File: config.mk
export PLATFORM = ihp-sg13g2
export DESIGN_NAME = mc_ctrl_fsm
export DESIGN_NICKNAME = d
export VERILOG_FILES = /design/src/rtl/mc_ctrl_pkg.sv /design/src/rtl/mc_perf_cnt.sv /design/src/rtl/mc_ctrl_fsm.sv
export SDC_FILE = /design/constraint.sdc
export NUM_CORES = 1
export LEC_CHECK = 0
export BUFFER_PORTS_ARGS = -buffer_cell sg13g2_buf_2
export CAP_MARGIN = 25
export CORE_AREA = 24 24 87 90
export CTS_CLUSTER_DIAMETER = 200
export DETAILED_ROUTE_END_ITERATION = 6
export DIE_AREA = 0 0 111 114
export PLACE_DENSITY = 0.82
export SYNTH_ARGS = -nofsm -noshare
export SYNTH_HDL_FRONTEND = slang
export SYNTH_SLANG_ARGS = --single-unit
File: constraint.sdc
create_clock -name clk -period 2 [get_ports clk]
set_input_delay 0.1 -clock clk [delete_from_list [all_inputs] [get_ports clk]]
set_output_delay 0.1 -clock clk [all_outputs]
set_load 0.1 [all_outputs]
File: src/rtl/mc_ctrl_pkg.sv
// rtl/mc_ctrl_pkg.sv - shared encodings for the multi-cycle MIPS control sequencer
//
// Holds the state encoding, the instruction-class codes, the ALUop codes,
// the fixed widths and the packed control bundle used by mc_ctrl_fsm.
package mc_ctrl_pkg;

    localparam int STATE_W = 3;
    localparam int INSTR_W = 4;
    localparam int ALUOP_W = 3;

    typedef enum logic [STATE_W-1:0] {
        S_FETCH  = 3'd0,
        S_DECODE = 3'd1,
        S_EXEC   = 3'd2,
        S_MEM    = 3'd3,
        S_WB     = 3'd4
    } state_t;

    localparam logic [INSTR_W-1:0] IC_NOP  = 4'd0;
    localparam logic [INSTR_W-1:0] IC_ADDU = 4'd1;
    localparam logic [INSTR_W-1:0] IC_SUBU = 4'd2;
    localparam logic [INSTR_W-1:0] IC_ORI  = 4'd3;
    localparam logic [INSTR_W-1:0] IC_LW   = 4'd4;
    localparam logic [INSTR_W-1:0] IC_SW   = 4'd5;
    localparam logic [INSTR_W-1:0] IC_BEQ  = 4'd6;
    localparam logic [INSTR_W-1:0] IC_LUI  = 4'd7;
    localparam logic [INSTR_W-1:0] IC_JAL  = 4'd8;
    localparam logic [INSTR_W-1:0] IC_JR   = 4'd9;
    localparam logic [INSTR_W-1:0] IC_J    = 4'd10;

    localparam logic [ALUOP_W-1:0] ALU_ADD = 3'd0;
    localparam logic [ALUOP_W-1:0] ALU_SUB = 3'd1;
    localparam logic [ALUOP_W-1:0] ALU_OR  = 3'd2;
    localparam logic [ALUOP_W-1:0] ALU_LUI = 3'd3;

    typedef struct packed {
        logic               mem_req;
        logic               iord;
        logic               pc_write;
        logic               ir_write;
        logic               reg_write;
        logic               reg_dst;
        logic               alu_src;
        logic               branch;
        logic               mem_write;
        logic               mem_to_reg;
        logic               ext_op;
        logic               write_r31;
        logic               jump;
        logic               jump_to_reg;
        logic [ALUOP_W-1:0] alu_op;
    } ctrl_t;

    // Classes above J are illegal and are executed as NOP.
    function automatic logic [INSTR_W-1:0] legalize(input logic [INSTR_W-1:0] c);
        return (c > IC_J) ? IC_NOP : c;
    endfunction

endpackage

File: src/rtl/mc_perf_cnt.sv
// rtl/mc_perf_cnt.sv - cycle and retired-instruction counters for mc_ctrl_fsm
//
// Ports:
//   clk, reset     : clock, synchronous active-high reset
//   retire         : one-cycle pulse when an instruction retires (already reset-gated)
//   cyc_cnt        : non-reset cycles seen, wraps modulo 2^32
//   ins_cnt        : retired instructions, wraps modulo 2^32
module mc_perf_cnt (
    input  logic        clk,
    input  logic        reset,
    input  logic        retire,
    output logic [31:0] cyc_cnt,
    output logic [31:0] ins_cnt
);

    logic [31:0] cyc_cnt_q, cyc_cnt_d;
    logic [31:0] ins_cnt_q, ins_cnt_d;

    always_comb begin
        cyc_cnt_d = cyc_cnt_q + 32'd1;
        ins_cnt_d = ins_cnt_q + {31'd0, retire};
    end

    always_ff @(posedge clk) begin
        if (reset) begin
            cyc_cnt_q <= '0;
            ins_cnt_q <= '0;
        end else begin
            cyc_cnt_q <= cyc_cnt_d;
            ins_cnt_q <= ins_cnt_d;
        end
    end

    assign cyc_cnt = cyc_cnt_q;
    assign ins_cnt = ins_cnt_q;

endmodule

File: src/rtl/mc_ctrl_fsm.sv
// rtl/mc_ctrl_fsm.sv - multi-cycle FETCH/DECODE/EXEC/MEM/WB control sequencer
//
// Steps each instruction class through the multi-cycle datapath, driving the
// single-cycle control bundle plus PC/IR write strobes and a unified memory
// request (mem_req/IorD, completed by mem_ready).
//
// Ports:
//   clk, reset          : clock, synchronous active-high reset
//   instr[3:0]          : instruction class, sampled in DECODE
//   zero                : ALU zero flag, used by BEQ in EXEC
//   mem_ready           : memory access completes in the cycle it is high
//   mem_req, IorD       : memory request and address select (0 PC, 1 ALU)
//   PCWrite, IRWrite    : PC / IR write strobes
//   RegWrite ... JumpToReg, ALUop[2:0] : datapath controls
//   state[2:0]          : current state (debug)
//   cyc_cnt, ins_cnt    : performance counters
//
// Build option: MC_PERF_CNT_EN instantiates mc_perf_cnt; otherwise the
// counters are constant 0.
module mc_ctrl_fsm
    import mc_ctrl_pkg::*;
(
    input  logic               clk,
    input  logic               reset,
    input  logic [INSTR_W-1:0] instr,
    input  logic               zero,
    input  logic               mem_ready,
    output logic               mem_req,
    output logic               IorD,
    output logic               PCWrite,
    output logic               IRWrite,
    output logic               RegWrite,
    output logic               RegDst,
    output logic               ALUSrc,
    output logic               Branch,
    output logic               MemWrite,
    output logic               MemtoReg,
    output logic               EXTop,
    output logic               writeR31,
    output logic               Jump,
    output logic               JumpToReg,
    output logic [ALUOP_W-1:0] ALUop,
    output logic [STATE_W-1:0] state,
    output logic [31:0]        cyc_cnt,
    output logic [31:0]        ins_cnt
);

    state_t             state_q, state_d;
    logic [INSTR_W-1:0] class_q, class_d;
    ctrl_t              ctrl;

    always_comb begin
        state_d = state_q;
        class_d = class_q;
        ctrl    = '0;

        case (state_q)
            S_FETCH: begin
                ctrl.mem_req = 1'b1;
                if (mem_ready) begin
                    ctrl.pc_write = 1'b1;
                    ctrl.ir_write = 1'b1;
                    state_d       = S_DECODE;
                end
            end

            S_DECODE: begin
                class_d = legalize(instr);
                state_d = (legalize(instr) == IC_NOP) ? S_FETCH : S_EXEC;
            end

            S_EXEC: begin
                state_d = S_FETCH;
                case (class_q)
                    IC_ADDU: begin
                        ctrl.reg_dst = 1'b1;
                        ctrl.alu_op  = ALU_ADD;
                        state_d      = S_WB;
                    end
                    IC_SUBU: begin
                        ctrl.reg_dst = 1'b1;
                        ctrl.alu_op  = ALU_SUB;
                        state_d      = S_WB;
                    end
                    IC_ORI: begin
                        ctrl.alu_src = 1'b1;
                        ctrl.alu_op  = ALU_OR;
                        state_d      = S_WB;
                    end
                    IC_LUI: begin
                        ctrl.alu_src = 1'b1;
                        ctrl.alu_op  = ALU_LUI;
                        state_d      = S_WB;
                    end
                    IC_LW, IC_SW: begin
                        ctrl.alu_src = 1'b1;
                        ctrl.ext_op  = 1'b1;
                        ctrl.alu_op  = ALU_ADD;
                        state_d      = S_MEM;
                    end
                    IC_BEQ: begin
                        ctrl.alu_op   = ALU_SUB;
                        ctrl.branch   = 1'b1;
                        ctrl.pc_write = zero;
                    end
                    IC_J: begin
                        ctrl.jump     = 1'b1;
                        ctrl.pc_write = 1'b1;
                    end
                    IC_JAL: begin
                        ctrl.jump      = 1'b1;
                        ctrl.pc_write  = 1'b1;
                        ctrl.write_r31 = 1'b1;
                        ctrl.reg_write = 1'b1;
                    end
                    IC_JR: begin
                        ctrl.jump_to_reg = 1'b1;
                        ctrl.pc_write    = 1'b1;
                    end
                    default: ;
                endcase
            end

            S_MEM: begin
                ctrl.mem_req   = 1'b1;
                ctrl.iord      = 1'b1;
                ctrl.mem_write = (class_q == IC_SW);
                if (mem_ready) begin
                    state_d = (class_q == IC_SW) ? S_FETCH : S_WB;
                end
            end

            S_WB: begin
                ctrl.reg_write  = 1'b1;
                ctrl.reg_dst    = (class_q == IC_ADDU) || (class_q == IC_SUBU);
                ctrl.mem_to_reg = (class_q == IC_LW);
                state_d         = S_FETCH;
            end

            default: state_d = S_FETCH;
        endcase

        // Reset wins over everything: the FETCH state seen during reset must
        // not issue a request, and an abandoned instruction writes nothing.
        if (reset) begin
            ctrl = '0;
        end
    end

    always_ff @(posedge clk) begin
        if (reset) begin
            state_q <= S_FETCH;
            class_q <= IC_NOP;
        end else begin
            state_q <= state_d;
            class_q <= class_d;
        end
    end

    assign mem_req   = ctrl.mem_req;
    assign IorD      = ctrl.iord;
    assign PCWrite   = ctrl.pc_write;
    assign IRWrite   = ctrl.ir_write;
    assign RegWrite  = ctrl.reg_write;
    assign RegDst    = ctrl.reg_dst;
    assign ALUSrc    = ctrl.alu_src;
    assign Branch    = ctrl.branch;
    assign MemWrite  = ctrl.mem_write;
    assign MemtoReg  = ctrl.mem_to_reg;
    assign EXTop     = ctrl.ext_op;
    assign writeR31  = ctrl.write_r31;
    assign Jump      = ctrl.jump;
    assign JumpToReg = ctrl.jump_to_reg;
    assign ALUop     = ctrl.alu_op;
    assign state     = state_q;

`ifdef MC_PERF_CNT_EN
    // An instruction retires whenever a live state hands back to FETCH;
    // the unreachable codes also fall to FETCH but retire nothing.
    logic retire;
    assign retire = !reset && (state_d == S_FETCH) &&
                    (state_q inside {S_DECODE, S_EXEC, S_MEM, S_WB});

    mc_perf_cnt u_perf_cnt (
        .clk     (clk),
        .reset   (reset),
        .retire  (retire),
        .cyc_cnt (cyc_cnt),
        .ins_cnt (ins_cnt)
    );
`else
    assign cyc_cnt = '0;
    assign ins_cnt = '0;
`endif

endmodule

==> flow_metrics.py, run 1 <==
metrics = {
    "yosys": {
        "ys_ff_latch": 7,
        "synth_cell_types": 28,
        "syn-cell-area_sq_um": 1562,
        "synth_compound_area_share_pct": 10.57,
        "syn_inst": 148,
        "synth_warnings": 1,
        "synth.avg_cell_area_sq_um": 10.56,
        "ys_seq_area_share_pct": 21.95,
        "synth.area.mux_share_pct": 0,
        "synth_comb_area_leader": "buffers and inverters",
        "synthXorXnorAreaFrac_pct": 0.9292,
        "synthSimpleGateAreaFrac_pct": 29.27,
        "synth_top_flop_cell": "dfrbpq_1",
    },
    "timing": {
        "slew_viol_final": 0,
        "max_freq_mhz": 691.0,
        "skew_ns": 0.003385,
        "finalHoldViolCount": 0,
        "tns_ns": 0,
        "fanout_violations": 0,
        "worstMarginPinSlew_ns": 0.2330,
        "fin_crit_sh_pct": 72.36,
        "setup_viol": 0,
        "final.setup.worst_slack_ns": 0.5529,
        "relSlewSlack_pct": 90.71,
        "rsz0062_at_grt": "no",
        "period_minus_slack_ns": 1.447,
    },
    "floorplanning": {
        "core_sq_um": 3803,
        "die_height_um": 114,
        "die_x_um": 111,
        "start_util_pct": 41.08,
        "num_io_pins": 92,
        "num_rows": 16,
        "taps": 0,
        "die_area_sq_um": 12650,
    },
    "detailed_routing": {
        "wl_per_cell_um": 24.69,
        "drtAntennaViolNets": 0,
        "wl_metal2_um": 2391,
        "wl_metal3_um": 2148,
        "drt-total-wl_um": 4543,
        "route.detailed.drc": 0,
        "viasPerCell": 4.125,
        "drt_iter0_drc": 79,
        "dr.pass1.iters": 4,
        "via_count": 759,
        "metal4_length_um": 3,
    },
    "setup_path": {
        "cp-startpoint": "state[1]",
        "endpoint_kind": "output pin",
        "critical_path_class": "reg2out",
        "critPathLaunchType": "flop",
        "cp.arrival_ns": 1.35,
        "cp.required_ns": 1.90,
        "r2r_start": "state[0]",
        "r2r_end": "class_q[2]",
        "r2r_slack_ns": 0.93,
        "crit_fanout": 6,
        "r2r_cells": 5,
    },
    "layout": {
        "multi_input_area_sq_um": 649.6,
        "drive_above_1_share_pct": 19.57,
        "area_growth_pct": 18.35,
        "regArea_sq_um": 344.7,
        "mostFrequentLayoutCell": "tielo",
        "layout_common_cells": "tielo, buf_2, nor2_1, a21oi_1",
        "nFillCells": 261,
        "diodes": 0,
        "nNetsFinal": 193,
    },
    "placed_design": {
        "dp_hpwl_um": 4118,
        "io_buffers": 26,
        "pre_cts_slack_ns": 0.7308,
        "finalWeightedCongestion": 0.5480,
    },
    "power_and_ir_drop": {
        "p_int_uw": 248.4,
        "p_sw_share_pct": 57.11,
        "pwr-share-comb_pct": 54.8,
        "vdd_drop_max_mv": 1.955,
        "p_leak_uw": 0.1211,
        "p_per_area_nw_per_um2": 313.3,
        "pwr-share-seq_pct": 34.6,
        "power_uw": 579.3,
        "p_switching_uw": 330.9,
        "clkPwrFrac_pct": 10.6,
    },
    "clocking": {
        "cts_tree": "built",
        "cts_setup_buffers": 0,
        "path_clk_slew_ns": 0.05,
        "clk_latency_ns": 0.15,
        "numCtsBuffers": 3,
        "cts.sinks": 7,
        "cts_buffer_depth": 2,
        "htreeDepth": 1,
        "cts_resized": 0,
        "hold_buffers": 0,
        "root_buffer": "buf_2",
    },
    "global_route": {
        "track_usage_pct": 4.782,
        "grt_pass1_vias": 836,
        "overflow": 0,
        "grt_start_max_net_pins": 9,
        "grt_pass1_wl_um": 6285,
        "grt_antenna_before_repair": 0,
    },
    "min_path": {
        "holdPathEnd": "class_q[0]",
        "hold_path.startpoint": "instr[0]",
        "hp-class": "in2reg",
        "hold_depth": 3,
    },
    "job": {
        "drv_cap": 0,
    },
    "run_status": {
        "status": "finished clean",
    },
}
critical path, cell delays in order (launching register included):
cell and delay, ns:
dfrbpq_2 0.21, buf_1 0.15, nor2b_2 0.16, nand4_1 0.23, o21ai_1 0.14, a21o_2 0.10, buf_2 0.21
cell usage after synthesis (2+ instances only):
cell | number | area (sq um)
a21o_1 | 2 | 25.40
nor2_1 | 8 | 58.06
nand2b_1 | 5 | 45.36
nor3_2 | 2 | 32.66
a21oi_1 | 8 | 72.58
nor2b_1 | 2 | 18.14
nor4_1 | 3 | 32.66
nand3b_1 | 2 | 25.40
o21ai_1 | 3 | 27.22
a221oi_1 | 2 | 29.03
buf_1 | 67 | 486.3
nand3_1 | 3 | 27.22
dfrbpq_1 | 7 | 342.9
nand4_1 | 2 | 21.77
or3_1 | 2 | 25.40
nand2_1 | 7 | 50.80
and2_1 | 2 | 18.14
nor3_1 | 7 | 63.50
inv_1 | 5 | 27.22
stage by stage:
step,instances,utilization (%),cell area (sq um),hold slack [ns]
after floorplan,218,-,2085,0.2093
after global placement,180,47.76,1816,0.3047
after global routing,184,48.62,1849,0.1406
after detailed placement,180,47.76,1816,0.3010
after CTS,184,48.62,1849,0.1408
final,184,48.62,1849,0.1427
worst max path at each step:
stage | to | slack (ns) | depth (start not counted)
after floorplan | RegWrite | 0.07 | 4
after global placement | PCWrite | 0.75 | 6
after detailed placement | PCWrite | 0.73 | 6
after CTS | PCWrite | 0.56 | 6
after global routing | PCWrite | 0.39 | 6
final | PCWrite | 0.55 | 6
logic make-up (layout without fill, tap and decap cells):
kind of cell           Yosys count  after routing
buffers and inverters           74             40
other                            2             72
AND/OR/NAND/NOR                 48             48
flip-flops                       7              7
AO/OA/AOI/OAI                   16             16
XOR/XNOR                         1              1
area by class of cell:
cell class	count	share of cell area [%]
Multi-Input combinational cell	65	35.13
Tie cell	72	28.26
Sequential cell	7	18.65
Timing Repair Buffer	31	14.72
Clock buffer	3	1.472
Inverter	5	1.472
Clock inverter	1	0.2944
power by group through the flow:
| stage | Clock (uW) | Sequential [uW] | Combinational (uW) |
|---|---|---|---|
| after detailed placement | 0 | 203 | 309 |
| final | 61.4 | 200 | 318 |
| after global placement | 0 | 203 | 309 |
| after global routing | 69.6 | 201 | 330 |
| after floorplan | 0 | 211 | 310 |
| after CTS | 63.8 | 200 | 309 |
sequential cells by signal, summed over array words and instances, names as in the netlist:
signal	cells
class_q	4
state	3
routing by layer:
layer / share of wire, % / GRT usage [%] / vias up
Metal1: - / - / 425
Metal2: 53 / 12.15 / 332
Metal3: 47 / 7.587 / 2
Metal4: 0.066 / 0 / 0
Metal5: 0 / 0 / -
(Power assumes the default switching activity.)
==> inputs of run 2 (changes only) <==
--- a/config.mk
+++ b/config.mk
@@ -7,10 +7,10 @@
 export LEC_CHECK = 0
 export BUFFER_PORTS_ARGS = -buffer_cell sg13g2_buf_2
 export CAP_MARGIN = 25
-export CORE_AREA = 24 24 87 90
+export CORE_MARGIN = 24
+export CORE_UTILIZATION = 40
 export CTS_CLUSTER_DIAMETER = 200
 export DETAILED_ROUTE_END_ITERATION = 6
-export DIE_AREA = 0 0 111 114
 export PLACE_DENSITY = 0.82
 export SYNTH_ARGS = -nofsm -noshare
 export SYNTH_HDL_FRONTEND = slang
==> constraint.sdc (replaced) <==
create_clock -name clk -period 1.49 [get_ports clk]
set_input_delay 0.0745 -clock clk [delete_from_list [all_inputs] [get_ports clk]]
set_output_delay 0.0745 -clock clk [all_outputs]
set_load 0.1 [all_outputs]
==> flow_metrics.py, run 2 (synthesis gave the netlist of run 1 again) <==
metrics = {
    "layout": {
        "multi_input_area_sq_um": 667.7,
        "mostFrequentLayoutCell": "tielo",
        "diodes": 0,
        "nFillCells": 220,
        "largest_reg_flops": 4,
        "area_growth_pct": 19.74,
        "stdcell_count": 184,
        "layout_common_cells": "tielo, buf_2, a21oi_1",
        "regArea_sq_um": 348.4,
        "nNetsFinal": 193,
        "drive_above_1_share_pct": 22.28,
        "top_register": "class_q",
    },
    "timing": {
        "worstMarginPinSlew_ns": 0.2477,
        "slew_viol_final": 0,
        "finalHoldViolCount": 0,
        "fin_crit_sh_pct": 88.12,
        "relSlewSlack_pct": 90.12,
        "tns_ns": 0,
        "final.setup.worst_slack_ns": 0.1771,
        "period_minus_slack_ns": 1.313,
        "skew_ns": 0.005361,
        "fanout_violations": 0,
        "setup_viol": 0,
        "max_freq_mhz": 761.7,
        "rsz0062_at_grt": "no",
    },
    "detailed_routing": {
        "wl_metal3_um": 2159,
        "wl_per_cell_um": 25.15,
        "metal4_length_um": 34,
        "drt-total-wl_um": 4628,
        "wl_metal2_um": 2434,
        "via_count": 768,
        "viasPerCell": 4.174,
        "dr.pass1.iters": 4,
        "drtAntennaViolNets": 0,
        "drt_iter0_drc": 85,
        "route.detailed.drc": 0,
        "highest_layer": "Metal4",
    },
    "clocking": {
        "path_clk_slew_ns": 0.05,
        "cts_setup_buffers": 0,
        "root_buffer": "buf_2",
        "cts.sinks": 7,
        "cts_buffer_depth": 2,
        "cts_tree": "built",
        "htreeDepth": 1,
        "cts_resized": 0,
        "clk_latency_ns": 0.15,
        "hold_buffers": 0,
        "numCtsBuffers": 3,
    },
    "setup_path": {
        "cp.arrival_ns": 1.24,
        "crit_fanout": 7,
        "critPathLaunchType": "flop",
        "r2r_end": "state[1]",
        "r2r_cells": 5,
        "r2r_start": "state[0]",
        "crit_slowest_cell": "nand4_1",
        "path_buf_inv": 1,
        "path_cells": "nor2b_2 -> nand4_1 -> nor3_2 -> a21o_2 -> buf_2",
        "endpoint_kind": "output pin",
        "cp-startpoint": "state[1]",
        "path_depth": 5,
        "r2r_slack_ns": 0.35,
        "cp.required_ns": 1.42,
        "cpLargestDelayFamily": "simple AND/OR/NAND/NOR gates",
        "slowest_delay_ns": 0.24,
        "endpoint": "PCWrite",
        "critical_path_class": "reg2out",
    },
    "floorplanning": {
        "num_rows": 15,
        "die_height_um": 110.5,
        "die_x_um": 110.5,
        "num_io_pins": 92,
        "die_area_sq_um": 12210,
        "taps": 0,
        "core_sq_um": 3538,
        "start_util_pct": 44.15,
    },
    "power_and_ir_drop": {
        "p_per_area_nw_per_um2": 417.1,
        "vdd_drop_max_mv": 2.272,
        "power_uw": 780.2,
        "p_leak_uw": 0.1084,
    },
    "placed_design": {
        "dp.cells": 180,
        "pre_cts_slack_ns": 0.3410,
        "dp_hpwl_um": 4181,
        "io_buffers": 26,
        "finalWeightedCongestion": 0.5465,
    },
    "job": {
        "drv_cap": 0,
    },
    "min_path": {
        "hp-class": "in2reg",
        "hold_depth": 3,
    },
    "global_route": {
        "track_usage_pct": 4.953,
        "overflow": 0,
        "grt_antenna_before_repair": 0,
        "grt_pass1_wl_um": 6350,
        "grt_start_max_net_pins": 9,
        "grt_pass1_vias": 843,
    },
    "run_status": {
        "status": "finished clean",
    },
}
[run 2: cell types whose count changed in the layout (fill, tap and decap cells not counted)]
cell      before  now
nor3_2         2    4
dfrbpq_1       6    4
dfrbpq_2       1    3
nor2_2         1    2
nor3_1         7    5
nor2_1         8    7
[run 2: how the worst min path moves through the flow]
stage                         from    endpoint
after floorplan           instr[0]  class_q[0]
after global placement    instr[0]  class_q[0]
after detailed placement  instr[0]  class_q[0]
after CTS                 instr[0]  class_q[0]
after global routing      instr[0]  class_q[0]
final                     instr[0]  class_q[0]
[run 2: power by group]
part | total, uW | internal [uW] | switching, uW
sequential | 270 | 264 | 5.81
combinational | 429 | 28.8 | 400
clock | 81.2 | 41.6 | 39.5
[run 2: stage by stage]
stage | util [%] | hold slack [ns] | instance area, sq um
2_1_floorplan | - | 0.1838 | 2107
3_3_place_gp | 51.95 | 0.2689 | 1838
3_5_place_dp | 51.95 | 0.2719 | 1838
4_1_cts | 52.87 | 0.1120 | 1871
5_1_grt | 52.87 | 0.1100 | 1871
6_report | 52.87 | 0.1156 | 1871
[run 2: layout make-up]
type                       instances  share of cell area [%]
multi-input combinational         65                   35.69
tie                               72                   27.93
sequential                         7                   18.62
clock buffer                       3                   1.455
inverter                           5                   1.455
timing repair buffer              31                   14.55
clock inverter                     1                  0.2910
[run 2: layer usage]
metal   GRT usage (%)  up-vias
Metal5              0        -
Metal4              0        0
Metal1              -      424
Metal3          7.951        8
Metal2          12.37      336
[run 2: worst min-delay path, delay by kind of cell]
family / cells / cell delay (ns)
buffers and inverters: 1 / 0.07
AOI/OAI and AO/OA: 1 / 0.05
and+or+nand+nor: 1 / 0.04
